--- src/rtl/multicycle_control.sv ---
// multicycle_control: multi-cycle sequencer for the simple RISC-V datapath.
// Walks each instruction through fetch/decode/execute/memory/writeback,
// arbitrating the shared ALU and the single memory port.
// Optional build macro: MULTICYCLE_CTRL_PERF_EN adds a retired-instruction
// counter on output port instret.
module multicycle_control #(
  parameter int TRAP_HALT = 1
) (
  input  logic       clk,
  input  logic       rst,
  input  logic [6:0] opcode,
  input  logic       zero,
  input  logic       mem_ready,
  output logic       mem_req,
  output logic       mem_read,
  output logic       mem_write,
  output logic       i_or_d,
  output logic       ir_write,
  output logic       pc_write,
  output logic       pc_src,
  output logic       alu_src_a,
  output logic [1:0] alu_src_b,
  output logic [1:0] alu_op,
  output logic       branch,
  output logic       reg_write,
  output logic       mem_to_reg,
  output logic       illegal,
  output logic [3:0] state
`ifdef MULTICYCLE_CTRL_PERF_EN
  ,
  output logic [31:0] instret
`endif
);

  localparam logic [3:0] S_FETCH  = 4'd0;
  localparam logic [3:0] S_DECODE = 4'd1;
  localparam logic [3:0] S_EXEC_R = 4'd2;
  localparam logic [3:0] S_EXEC_I = 4'd3;
  localparam logic [3:0] S_ADDR   = 4'd4;
  localparam logic [3:0] S_MEM_RD = 4'd5;
  localparam logic [3:0] S_MEM_WR = 4'd6;
  localparam logic [3:0] S_WB_ALU = 4'd7;
  localparam logic [3:0] S_WB_MEM = 4'd8;
  localparam logic [3:0] S_BRANCH = 4'd9;
  localparam logic [3:0] S_TRAP   = 4'd10;

  localparam logic [6:0] OP_R     = 7'b0110011;
  localparam logic [6:0] OP_I     = 7'b0010011;
  localparam logic [6:0] OP_LOAD  = 7'b0000011;
  localparam logic [6:0] OP_STORE = 7'b0100011;
  localparam logic [6:0] OP_BR    = 7'b1100011;

  logic [3:0] state_q;
  logic [3:0] state_d;

  // Next-state selection; memory states hold until the access completes.
  always_comb begin
    state_d = state_q;
    case (state_q)
      S_FETCH:  if (mem_ready) state_d = S_DECODE;
      S_DECODE: begin
        case (opcode)
          OP_R:              state_d = S_EXEC_R;
          OP_I:              state_d = S_EXEC_I;
          OP_LOAD, OP_STORE: state_d = S_ADDR;
          OP_BR:             state_d = S_BRANCH;
          default:           state_d = S_TRAP;
        endcase
      end
      S_EXEC_R: state_d = S_WB_ALU;
      S_EXEC_I: state_d = S_WB_ALU;
      S_ADDR:   state_d = (opcode == OP_LOAD) ? S_MEM_RD : S_MEM_WR;
      S_MEM_RD: if (mem_ready) state_d = S_WB_MEM;
      S_MEM_WR: if (mem_ready) state_d = S_FETCH;
      S_WB_ALU: state_d = S_FETCH;
      S_WB_MEM: state_d = S_FETCH;
      S_BRANCH: state_d = S_FETCH;
      S_TRAP:   state_d = (TRAP_HALT != 0) ? S_TRAP : S_FETCH;
      default:  state_d = S_FETCH;
    endcase
  end

  // State register; reset abandons any in-flight access.
  always_ff @(posedge clk) begin
    if (rst) state_q <= S_FETCH;
    else     state_q <= state_d;
  end

  // Control-point decode of the current state; everything is held low in reset.
  always_comb begin
    mem_req    = 1'b0;
    mem_read   = 1'b0;
    mem_write  = 1'b0;
    i_or_d     = 1'b0;
    ir_write   = 1'b0;
    pc_write   = 1'b0;
    pc_src     = 1'b0;
    alu_src_a  = 1'b0;
    alu_src_b  = 2'b00;
    alu_op     = 2'b00;
    branch     = 1'b0;
    reg_write  = 1'b0;
    mem_to_reg = 1'b0;
    illegal    = 1'b0;
    state      = 4'd0;
    if (!rst) begin
      state = state_q;
      case (state_q)
        S_FETCH: begin
          mem_req   = 1'b1;
          mem_read  = 1'b1;
          alu_src_b = 2'b01;
          // IR and PC+4 are captured only when the fetch actually lands.
          ir_write  = mem_ready;
          pc_write  = mem_ready;
        end
        S_DECODE: begin
          // Precompute the branch target into ALUOut.
          alu_src_b = 2'b10;
        end
        S_EXEC_R: begin
          alu_src_a = 1'b1;
          alu_op    = 2'b10;
        end
        S_EXEC_I: begin
          alu_src_a = 1'b1;
          alu_src_b = 2'b10;
          alu_op    = 2'b11;
        end
        S_ADDR: begin
          alu_src_a = 1'b1;
          alu_src_b = 2'b10;
        end
        S_MEM_RD: begin
          mem_req  = 1'b1;
          mem_read = 1'b1;
          i_or_d   = 1'b1;
        end
        S_MEM_WR: begin
          mem_req   = 1'b1;
          mem_write = 1'b1;
          i_or_d    = 1'b1;
        end
        S_WB_ALU: begin
          reg_write = 1'b1;
        end
        S_WB_MEM: begin
          reg_write  = 1'b1;
          mem_to_reg = 1'b1;
        end
        S_BRANCH: begin
          alu_src_a = 1'b1;
          alu_op    = 2'b01;
          branch    = 1'b1;
          pc_src    = 1'b1;
          pc_write  = zero;
        end
        S_TRAP: begin
          illegal = 1'b1;
        end
        default: ;
      endcase
    end
  end

`ifdef MULTICYCLE_CTRL_PERF_EN
  logic [31:0] instret_q;
  logic        retire;

  // An instruction retires when its last state hands control back to FETCH.
  assign retire = (state_d == S_FETCH) &&
                  ((state_q == S_WB_ALU) || (state_q == S_WB_MEM) ||
                   (state_q == S_MEM_WR) || (state_q == S_BRANCH));

  // Retired-instruction counter, wraps naturally at 32 bits.
  always_ff @(posedge clk) begin
    if (rst)         instret_q <= 32'd0;
    else if (retire) instret_q <= instret_q + 32'd1;
  end

  assign instret = rst ? 32'd0 : instret_q;
`endif

endmodule

--- config.mk ---
export PLATFORM = ihp-sg13g2
export DESIGN_NAME = multicycle_control
export DESIGN_NICKNAME = d
export VERILOG_FILES = /design/src/rtl/multicycle_control.sv
export SDC_FILE = /design/constraint.sdc
export NUM_CORES = 1
export LEC_CHECK = 0
export BUFFER_PORTS_ARGS = -buffer_cell sg13g2_buf_4
export CORE_AREA = 18 18 81 84
export DETAILED_ROUTE_END_ITERATION = 8
export DIE_AREA = 0 0 99 102
export PLACE_DENSITY = 0.49
export SLEW_MARGIN = 0
export SYNTH_ARGS = -nofsm -noshare
export SYNTH_HDL_FRONTEND = slang
export SYNTH_SLANG_ARGS = --single-unit
export TNS_END_PERCENT = 20
--- constraint.sdc ---
create_clock -name clk -period 1.8 [get_ports clk]
set_input_delay 0.36 -clock clk [delete_from_list [all_inputs] [get_ports clk]]
set_output_delay 0.36 -clock clk [all_outputs]
set_load 0.02 [all_outputs]
==> report_table.html, run 1 <==
<table>
<tr><th>Metric</th><th>Value</th></tr>
<tr><th colspan="2">Die</th></tr>
<tr><td>Tapcell count</td><td>0</td></tr>
<tr><td>Effective utilization at floorplan</td><td>28.7%</td></tr>
<tr><td>Overall die width</td><td>99 microns</td></tr>
<tr><td>Die Area</td><td>10,100 sq um</td></tr>
<tr><td>Total core area</td><td>4010 sq um</td></tr>
<tr><td>Boundary Pins</td><td>31</td></tr>
<tr><td>Count of standard-cell rows</td><td>17</td></tr>
<tr><td>Die span in y</td><td>102 microns</td></tr>
<tr><th colspan="2">Logic synthesis</th></tr>
<tr><td>Unique cell type count in the Yosys netlist</td><td>27</td></tr>
<tr><td>Fraction of the mapped netlist area in compound gates</td><td>18.3%</td></tr>
<tr><td>Proportion of synthesized area in mux cells</td><td>0%</td></tr>
<tr><td>Synthesis warning total</td><td>1</td></tr>
<tr><td>Main synth FF type</td><td>sg13g2_dfrbpq_1</td></tr>
<tr><td>Synthesized area</td><td>1150 sq um</td></tr>
<tr><td>Main combinational cell family by area after synthesis</td><td>simple AND/OR/NAND/NOR gates</td></tr>
<tr><td>Share of synthesized area occupied by flip-flops and latches</td><td>17.0%</td></tr>
<tr><td>Post-Synthesis Mean Instance Area</td><td>11.2 sq um</td></tr>
<tr><td>Fraction of the mapped netlist area in simple logic gates</td><td>48.2%</td></tr>
<tr><td>Number of standard cells after synthesis</td><td>103</td></tr>
<tr><td>Xor and xnor fraction of the mapped netlist area</td><td>2.52%</td></tr>
<tr><td>Total of flip-flops plus latches after synthesis</td><td>4</td></tr>
<tr><th colspan="2">Run</th></tr>
<tr><td>Max-capacitance violation count</td><td>0</td></tr>
<tr><th colspan="2">Final layout</th></tr>
<tr><td>Utilization of the core after routing</td><td>39.6%</td></tr>
<tr><td>Top Registers</td><td>state_q (4)</td></tr>
<tr><td>Most frequent cells in the layout</td><td>sg13g2_buf_4 (30), sg13g2_nor3_1 (15), sg13g2_nor2_1 (13)</td></tr>
<tr><td>Count of filler cells inserted in the layout</td><td>279</td></tr>
<tr><td>Largest Register</td><td>state_q</td></tr>
<tr><td>Final nets</td><td>152</td></tr>
<tr><td>Fraction of layout cells with a size suffix above 1</td><td>25.2%</td></tr>
<tr><td>Area growth syn-to-layout</td><td>38.0%</td></tr>
<tr><td>Number of flip-flops in the largest register</td><td>4</td></tr>
<tr><td>Antenna Diode Count</td><td>0</td></tr>
<tr><td>Commonest non-fill, non-tap cell in the layout</td><td>sg13g2_buf_4</td></tr>
<tr><th colspan="2">Pwr</th></tr>
<tr><td>Total power divided by cell area</td><td>529 nW/um^2</td></tr>
<tr><td>Peak VDD IR</td><td>5940 uV</td></tr>
<tr><td>Internal power summed over all cells</td><td>0.000457 W</td></tr>
<tr><td>Static power due to leakage</td><td>156 nW</td></tr>
<tr><td>Sw power</td><td>0.000384 W</td></tr>
<tr><td>Combinational Power Share</td><td>70.2%</td></tr>
<tr><td>Fraction of power consumed by the clock network</td><td>7.0%</td></tr>
<tr><td>Sequential group share of total power</td><td>22.7%</td></tr>
<tr><td>Switching part of the total</td><td>45.6%</td></tr>
<tr><th colspan="2">Worst hold path</th></tr>
<tr><td>Worst hold path type</td><td>input pin to flip-flop</td></tr>
<tr><th colspan="2">Routing</th></tr>
<tr><td>Number of nets with antenna violations after detailed routing</td><td>0</td></tr>
<tr><td>Avg WL per Cell</td><td>22.5 microns</td></tr>
<tr><td>Drc violations</td><td>0</td></tr>
<tr><td>Total vias in the final route</td><td>794</td></tr>
<tr><td>Number of violations reported at the end of detailed-routing iteration 0</td><td>78</td></tr>
<tr><td>Pre-Repair DR Iteration Count</td><td>4</td></tr>
<tr><td>Routed wire length</td><td>3.13 mm</td></tr>
<tr><td>Via-per-instance ratio</td><td>5.71</td></tr>
<tr><th colspan="2">Clock network</th></tr>
<tr><td>Clock tree from TritonCTS</td><td>done</td></tr>
<tr><td>Post-cts hold buffer count</td><td>0</td></tr>
<tr><td>CTS Root Buffer Type</td><td>sg13g2_buf_2</td></tr>
<tr><td>Number of buffers created by CTS</td><td>3</td></tr>
<tr><td>Number of sinks on the clock net</td><td>4</td></tr>
<tr><td>Clock tree buffer depth</td><td>2</td></tr>
<tr><td>Clock edge transition at the registers on the reported setup and hold paths</td><td>40 ps</td></tr>
<tr><td>Post-CTS Repair Setup Buffers</td><td>0</td></tr>
<tr><td>Skew-Pair Late Insertion Delay</td><td>140 ps</td></tr>
<tr><td>Number of instances resized during post-cts repair</td><td>0</td></tr>
<tr><td>H-tree depth</td><td>1</td></tr>
<tr><th colspan="2">Timing</th></tr>
<tr><td>Max Clock Skew</td><td>5.63 ps</td></tr>
<tr><td>Setup repair after global routing missed its margin</td><td>false</td></tr>
<tr><td>Worst slew margin relative to its limit</td><td>93.1%</td></tr>
<tr><td>Worst Tran Pin Value</td><td>174 ps</td></tr>
<tr><td>Post-Route Setup TNS</td><td>0 ps</td></tr>
<tr><td>Pins over their fanout limit</td><td>0</td></tr>
<tr><td>Maximum clock rate</td><td>671 MHz</td></tr>
<tr><td>Smallest setup slack after layout</td><td>309 ps</td></tr>
<tr><td>Final period utilization</td><td>82.8%</td></tr>
<tr><td>Final hold violation count</td><td>0</td></tr>
<tr><td>Min Clock Period, post-route</td><td>1490 ps</td></tr>
<tr><td>Final-report max-slew violation count</td><td>0</td></tr>
<tr><td>Final setup violation count</td><td>0</td></tr>
<tr><th colspan="2">Critical path</th></tr>
<tr><td>Peak fanout along the critical path</td><td>8</td></tr>
<tr><td>Endpoint required time on the critical path</td><td>1440 ps</td></tr>
<tr><td>Category of the worst setup path launch point</td><td>flip-flop</td></tr>
<tr><td>Kind of end point of the critical path</td><td>output pin</td></tr>
<tr><td>Worst setup path category</td><td>flip-flop to output pin</td></tr>
<tr><td>Arrival time at the worst endpoint</td><td>1130 ps</td></tr>
<tr><th colspan="2">Place</th></tr>
<tr><td>Pre-CTS worst setup slack</td><td>464 ps</td></tr>
<tr><td>Detailed-placement wirelength estimate</td><td>2.63 mm</td></tr>
<tr><td>Number of buffers inserted by port buffering</td><td>30</td></tr>
<tr><td>Weighted congestion at the end of routability-driven global placement</td><td>0.505</td></tr>
<tr><th colspan="2">GRT</th></tr>
<tr><td>Vias in the first global route</td><td>788</td></tr>
<tr><td>Global-route wire length before repair</td><td>5.00 mm</td></tr>
<tr><td>Number of antenna violations at the first check in global routing</td><td>0</td></tr>
<tr><td>Total routing usage reported by global routing</td><td>4.47%</td></tr>
<tr><td>GRT Residual Overflow</td><td>0</td></tr>
<tr><td>Maximum number of pins on one net before global-route repair</td><td>9</td></tr>
<tr><th colspan="2">Run status</th></tr>
<tr><td>Outcome</td><td>complete, no violations</td></tr>
</table>
[power groups by stage]
stage | Sequential, W | Clock (W) | Combinational (W)
floorplan | 0.000184 | 0 | 0.000433
global placement | 0.000193 | 0 | 0.000590
detailed placement | 0.000193 | 0 | 0.000588
CTS | 0.000192 | 0.0000611 | 0.000590
global route | 0.000195 | 0.0000672 | 0.000653
finish | 0.000191 | 0.0000589 | 0.000591
[critical path: stages, from the launching register on]
cell	delay [ps]
sg13g2_dfrbpq_1	250
sg13g2_buf_1	170
sg13g2_buf_1	180
sg13g2_nand2b_1	110
sg13g2_o21ai_1	50
sg13g2_a22oi_1	90
sg13g2_nor2_1	50
sg13g2_buf_4	90
[worst paths after layout]
check             slack, ps  depth (start not counted)  startpoint    endpoint
hold / removal          380                          2         rst  state_q[2]
hold reg to reg         450                          2  state_q[1]  state_q[2]
setup / recovery        310                          7  state_q[2]   alu_src_a
setup reg to reg        670                          5  state_q[2]  state_q[1]
[synthesized netlist by cell type, drive strengths merged (2+ instances only)]
library cell	instances	share of area, %
inv	5	2.4
nor2	13	8.2
or2	3	2.4
nor4	3	3.8
a22oi	4	3.8
o21ai	6	4.7
and2	3	2.4
a21oi	6	4.7
a221oi	4	5.0
buf	11	11
nor3	16	13
nand2b	8	6.3
nand3b	2	2.2
dfrbpq	4	17
nor2b	5	3.9
nand2	4	2.5
[layer usage]
layer	vias to the layer above	wire length, microns	track usage [%]
Metal5	-	0	0
Metal4	0	25	0.0470
Metal3	10	1460	7.51
Metal2	357	1650	10.6
Metal1	427	-	-
[final cells by class]
class | count | area [sq um] | area share [%]
Inverter | 5 | 27.2 | 1.71
Timing Repair Buffer | 41 | 515 | 32.4
Clock buffer | 3 | 27.2 | 1.71
Sequential cell | 4 | 196 | 12.3
Multi-Input combinational cell | 82 | 795 | 50.0
Tie cell | 4 | 29.0 | 1.83
[logic make-up (layout without fill, tap and decap cells)]
| logic type | after synthesis | count (layout) |
|---|---|---|
| AOI/OAI and AO/OA | 20 | 20 |
| xor gates and xnor gates | 2 | 2 |
| buffers and inverters | 16 | 49 |
| DFF | 4 | 4 |
| other | 1 | 4 |
| and+or+nand+nor | 60 | 60 |
[per-stage QoR]
stage / hold WS, ps / area (sq um) / instances / total power, W
2_1_floorplan: 424 / 1170 / 106 / 0.000616
3_3_place_gp: 449 / 1560 / 136 / 0.000783
3_5_place_dp: 440 / 1560 / 136 / 0.000781
5_1_grt: 385 / 1590 / 139 / 0.000916
4_1_cts: 382 / 1590 / 139 / 0.000843
6_report: 385 / 1590 / 139 / 0.000841
Note: power is estimated with default switching activity, not from simulation.
==> inputs of run 2 (changes only) <==
Settings changed: ABC_AREA set to 1, PLACE_DENSITY 0.49 to 0.42.
Clock period 1.8 ns to 1.55 ns, I/O delays scaled along.
==> run 2 against run 1 <==
  * Worst setup slack got worse by 93 ps
  * Sequential power up 21%
  * Largest cell class unchanged
  * Combinational power shrank 4.4%
  * Utilization down 5.1 points
  * Clock skew fell by 4.2 ps
==> report_table.html, run 2 <==
<table>
<tr><th>Metric</th><th>Value</th></tr>
<tr><th colspan="2">Place</th></tr>
<tr><td>Weighted congestion at the end of routability-driven global placement</td><td>0.436 (was 0.505)</td></tr>
<tr><td>Total placed cells including tap cells</td><td>126 (was 136)</td></tr>
<tr><td>Detailed-placement wirelength estimate</td><td>2.33 mm (was 2.63 mm)</td></tr>
<tr><td>Number of buffers inserted by port buffering</td><td>30 (unchanged)</td></tr>
<tr><td>Placed cell area</td><td>1360 sq um (was 1560 sq um)</td></tr>
<tr><th colspan="2">Run status</th></tr>
<tr><td>Outcome</td><td>complete, no violations (unchanged)</td></tr>
<tr><th colspan="2">Critical path</th></tr>
<tr><td>Chain of cells forming the critical path</td><td>inv_1 &gt; nor2_1 &gt; nand2_1 &gt; nor2_1 &gt; inv_1 &gt; o21ai_1 &gt; buf_4 (was buf_1 &gt; buf_1 &gt; nand2b_1 &gt; o21ai_1 &gt; a22oi_1 &gt; nor2_1 &gt; buf_4)</td></tr>
<tr><td>Cell family with most CP delay</td><td>simple AND/OR/NAND/NOR gates (was buffers and inverters)</td></tr>
<tr><td>Arrival time at the worst endpoint</td><td>1020 ps (was 1130 ps)</td></tr>
<tr><td>Category of the worst setup path launch point</td><td>flip-flop (unchanged)</td></tr>
<tr><td>Cell type of the slowest stage on the worst timing path</td><td>sg13g2_dfrbpq_1 (unchanged)</td></tr>
<tr><td>Peak fanout along the critical path</td><td>4 (was 8)</td></tr>
<tr><td>Worst r2r path cells</td><td>7 (was 5)</td></tr>
<tr><td>Kind of end point of the critical path</td><td>output pin (unchanged)</td></tr>
<tr><td>Worst path buffer plus inverter count</td><td>3 (unchanged)</td></tr>
<tr><td>Endpoint required time on the critical path</td><td>1240 ps (was 1440 ps)</td></tr>
<tr><td>Number of gates on the worst path with buffers counted</td><td>7 (unchanged)</td></tr>
<tr><td>Worst setup path category</td><td>flip-flop to output pin (unchanged)</td></tr>
<tr><td>Largest stage delay, worst path</td><td>230 ps (was 250 ps)</td></tr>
<tr><th colspan="2">Logic synthesis</th></tr>
<tr><td>Post-synth top area share</td><td>21.6% (was 17.0%)</td></tr>
<tr><td>Total of flip-flops plus latches after synthesis</td><td>4 (unchanged)</td></tr>
<tr><td>Most frequent cells after synthesis</td><td>sg13g2_nor2_1 (23), sg13g2_inv_1 (16), sg13g2_nand2_1 (12) (was sg13g2_nor3_1 (15), sg13g2_nor2_1 (13), sg13g2_nand2b_1 (8))</td></tr>
<tr><td>Synth area leaders</td><td>sg13g2_dfrbpq_1 (22%), sg13g2_nor2_1 (18%), sg13g2_inv_1 (9.6%), sg13g2_nand2_1 (9.6%), sg13g2_o21ai_1 (8.0%) (was sg13g2_dfrbpq_1 (17%), sg13g2_nor3_1 (12%), sg13g2_nor2_1 (8.2%), sg13g2_nand2b_1 (6.3%), sg13g2_a221oi_1 (5.0%))</td></tr>
<tr><td>Top cell type by total area after synthesis</td><td>sg13g2_dfrbpq_1 (unchanged)</td></tr>
<tr><td>Most frequent cell after synthesis</td><td>sg13g2_nor2_1 (was sg13g2_nor3_1)</td></tr>
<tr><td>Synthesized area</td><td>907 sq um (was 1150 sq um)</td></tr>
<tr><td>Share of synthesized area occupied by flip-flops and latches</td><td>21.6% (was 17.0%)</td></tr>
<tr><td>Number of standard cells after synthesis</td><td>94 (was 103)</td></tr>
<tr><td>Post-Synthesis Mean Instance Area</td><td>9.65 sq um (was 11.2 sq um)</td></tr>
<tr><td>Unique cell type count in the Yosys netlist</td><td>19 (was 27)</td></tr>
<tr><td>Synthesis warning total</td><td>1 (unchanged)</td></tr>
<tr><td>Main synth FF type</td><td>sg13g2_dfrbpq_1 (unchanged)</td></tr>
<tr><th colspan="2">Routing</th></tr>
<tr><td>Pre-Repair DR Iteration Count</td><td>3 (was 4)</td></tr>
<tr><td>Avg WL per Cell</td><td>20.0 microns (was 22.5 microns)</td></tr>
<tr><td>Metal4 layer wire length in the routed design</td><td>5 microns (was 25 microns)</td></tr>
<tr><td>Routed wire length</td><td>2.58 mm (was 3.13 mm)</td></tr>
<tr><td>Number of nets with antenna violations after detailed routing</td><td>0 (unchanged)</td></tr>
<tr><td>Metal2 WL</td><td>1.44 mm (was 1.65 mm)</td></tr>
<tr><td>Number of violations reported at the end of detailed-routing iteration 0</td><td>47 (was 78)</td></tr>
<tr><td>Drc violations</td><td>0 (unchanged)</td></tr>
<tr><td>Total vias in the final route</td><td>637 (was 794)</td></tr>
<tr><td>Routed Metal3 length</td><td>1.13 mm (was 1.46 mm)</td></tr>
<tr><td>Via-per-instance ratio</td><td>4.94 (was 5.71)</td></tr>
<tr><th colspan="2">GRT</th></tr>
<tr><td>Maximum number of pins on one net before global-route repair</td><td>9 (unchanged)</td></tr>
<tr><td>Total routing usage reported by global routing</td><td>3.71% (was 4.47%)</td></tr>
<tr><td>GRT Residual Overflow</td><td>0 (unchanged)</td></tr>
<tr><td>Number of antenna violations at the first check in global routing</td><td>0 (unchanged)</td></tr>
<tr><td>Global-route wire length before repair</td><td>4.10 mm (was 5.00 mm)</td></tr>
<tr><td>Vias in the first global route</td><td>669 (was 788)</td></tr>
<tr><th colspan="2">Final layout</th></tr>
<tr><td>Final nets</td><td>142 (was 152)</td></tr>
<tr><td>Top Registers</td><td>state_q (4) (unchanged)</td></tr>
<tr><td>Summed area of non-filler cells in the final layout</td><td>1380 sq um (was 1590 sq um)</td></tr>
<tr><td>Area growth syn-to-layout</td><td>52.6% (was 38.0%)</td></tr>
<tr><td>Fin cells</td><td>129 (was 139)</td></tr>
<tr><td>Most frequent cells in the layout</td><td>sg13g2_buf_4 (30), sg13g2_nor2_1 (23), sg13g2_inv_1 (16) (was sg13g2_buf_4 (30), sg13g2_nor3_1 (15), sg13g2_nor2_1 (13))</td></tr>
<tr><td>Fraction of layout cells with a size suffix above 1</td><td>32.6% (was 25.2%)</td></tr>
<tr><td>Number of flip-flops in the largest register</td><td>4 (unchanged)</td></tr>
<tr><td>Commonest non-fill, non-tap cell in the layout</td><td>sg13g2_buf_4 (unchanged)</td></tr>
<tr><td>Antenna Diode Count</td><td>0 (unchanged)</td></tr>
<tr><td>Largest Register</td><td>state_q (unchanged)</td></tr>
<tr><th colspan="2">Clock network</th></tr>
<tr><td>Number of sinks on the clock net</td><td>4 (unchanged)</td></tr>
<tr><td>Clock tree from TritonCTS</td><td>done (unchanged)</td></tr>
<tr><td>Number of buffers created by CTS</td><td>3 (unchanged)</td></tr>
<tr><td>Number of instances resized during post-cts repair</td><td>0 (unchanged)</td></tr>
<tr><td>Post-CTS Repair Setup Buffers</td><td>0 (unchanged)</td></tr>
<tr><td>Clock edge transition at the registers on the reported setup and hold paths</td><td>30 ps (was 40 ps)</td></tr>
<tr><td>Skew-Pair Late Insertion Delay</td><td>140 ps (about the same)</td></tr>
<tr><td>Post-cts hold buffer count</td><td>0 (unchanged)</td></tr>
<tr><td>H-tree depth</td><td>1 (unchanged)</td></tr>
<tr><td>Clock tree buffer depth</td><td>2 (unchanged)</td></tr>
<tr><td>CTS Root Buffer Type</td><td>sg13g2_buf_2 (unchanged)</td></tr>
<tr><th colspan="2">Pwr</th></tr>
<tr><td>Static power due to leakage</td><td>167 nW (was 156 nW)</td></tr>
<tr><td>Fraction of power consumed by the clock network</td><td>7.6% (was 7.0%)</td></tr>
<tr><td>Total power divided by cell area</td><td>622 nW/um^2 (was 529 nW/um^2)</td></tr>
<tr><td>Combinational Power Share</td><td>65.6% (was 70.2%)</td></tr>
<tr><td>Sw power</td><td>0.000390 W (was 0.000384 W)</td></tr>
<tr><td>Peak VDD IR</td><td>4010 uV (was 5940 uV)</td></tr>
<tr><td>Switching part of the total</td><td>45.3% (was 45.6%)</td></tr>
<tr><td>Internal power summed over all cells</td><td>0.000470 W (was 0.000457 W)</td></tr>
<tr><td>Sequential group share of total power</td><td>26.8% (was 22.7%)</td></tr>
<tr><th colspan="2">Timing</th></tr>
<tr><td>Final-report max-slew violation count</td><td>0 (unchanged)</td></tr>
<tr><td>Final hold violation count</td><td>0 (unchanged)</td></tr>
<tr><td>Final period utilization</td><td>86.0%</td></tr>
<tr><td>Pins over their fanout limit</td><td>0 (unchanged)</td></tr>
<tr><td>Setup repair after global routing missed its margin</td><td>false (unchanged)</td></tr>
<tr><td>Min Clock Period, post-route</td><td>1330 ps</td></tr>
<tr><td>Final setup violation count</td><td>0 (unchanged)</td></tr>
<tr><td>Worst Tran Pin Value</td><td>158 ps (was 174 ps)</td></tr>
<tr><td>Worst slew margin relative to its limit</td><td>93.7% (was 93.1%)</td></tr>
<tr><td>Maximum clock rate</td><td>750 MHz</td></tr>
<tr><td>Max Clock Skew</td><td>1.44 ps (was 5.63 ps)</td></tr>
<tr><td>Post-Route Setup TNS</td><td>0 ps (unchanged)</td></tr>
<tr><th colspan="2">Run</th></tr>
<tr><td>Max-capacitance violation count</td><td>0 (unchanged)</td></tr>
<tr><th colspan="2">Die</th></tr>
<tr><td>Tapcell count</td><td>0 (unchanged)</td></tr>
<tr><td>Overall die width</td><td>99 microns (unchanged)</td></tr>
<tr><td>Die Area</td><td>10,100 sq um (unchanged)</td></tr>
<tr><td>Total core area</td><td>4010 sq um (unchanged)</td></tr>
<tr><td>Count of standard-cell rows</td><td>17 (unchanged)</td></tr>
<tr><td>Effective utilization at floorplan</td><td>22.6% (was 28.7%)</td></tr>
<tr><td>Boundary Pins</td><td>31 (unchanged)</td></tr>
<tr><td>Die span in y</td><td>102 microns (unchanged)</td></tr>
<tr><th colspan="2">Worst hold path</th></tr>
<tr><td>Worst hold path stage count</td><td>2 (unchanged)</td></tr>
<tr><td>Worst hold path type</td><td>flip-flop to flip-flop (was input pin to flip-flop)</td></tr>
</table>
run 2: per-layer routing:
layer	GRT usage (%)	share of wire (%)
Metal2	10.0	56
Metal5	0	0
Metal3	5.31	44
Metal4	0	0.19
run 2: kinds of logic (layout without fill, tap and decap cells):
family	after synthesis	count (layout)	synth area share, %
other cells	1	4	0.800
flops	4	4	21.6
buf+inv	20	52	13.2
simple gates	55	55	50.0
compound gates	14	14	14.4
run 2: cell type report:
type | count | area [sq um]
timing repair buffer | 31 | 443
tie | 4 | 29.0
multi-input combinational | 69 | 584
inverter | 18 | 105
sequential | 4 | 196
fill | 299 | 2630
clock buffer | 3 | 27.2
run 2: worst reg2reg max path, stage delays in order, from the launching register on:
cell             delay [ps]
sg13g2_dfrbpq_1         230
sg13g2_inv_4             50
sg13g2_nor2_2           110
sg13g2_nand2_2          100
sg13g2_nand3_1          100
sg13g2_nand2_2          110
sg13g2_nand3_1           80
sg13g2_nor2b_1          100
run 2: power by group through the flow:
stage | Sequential, W | Combinational (W) | Clock, W
detailed placement | 0.000232 | 0.000572 | 0
global route | 0.000236 | 0.000633 | 0.0000726
CTS | 0.000231 | 0.000576 | 0.0000659
floorplan | 0.000225 | 0.000348 | 0
finish | 0.000231 | 0.000565 | 0.0000655
global placement | 0.000233 | 0.000580 | 0
run 2: worst paths after layout:
check          endpoint       start  slack (ps)
max           alu_src_a  state_q[3]         220
min          state_q[1]  state_q[1]         370
max reg2reg  state_q[2]  state_q[2]         560
min reg2reg  state_q[1]  state_q[1]         370
run 2: per-stage QoR:
stage / power (W) / util (%) / hold slack [ps] / setup WS, ps
floorplan: 0.000574 / - / 339 / 199
global placement: 0.000814 / 33.8 / 365 / 285
detailed placement: 0.000805 / 33.8 / 361 / 249
CTS: 0.000873 / 34.5 / 371 / 199
global route: 0.000941 / 34.5 / 413 / 81.4
finish: 0.000861 / 34.5 / 370 / 217
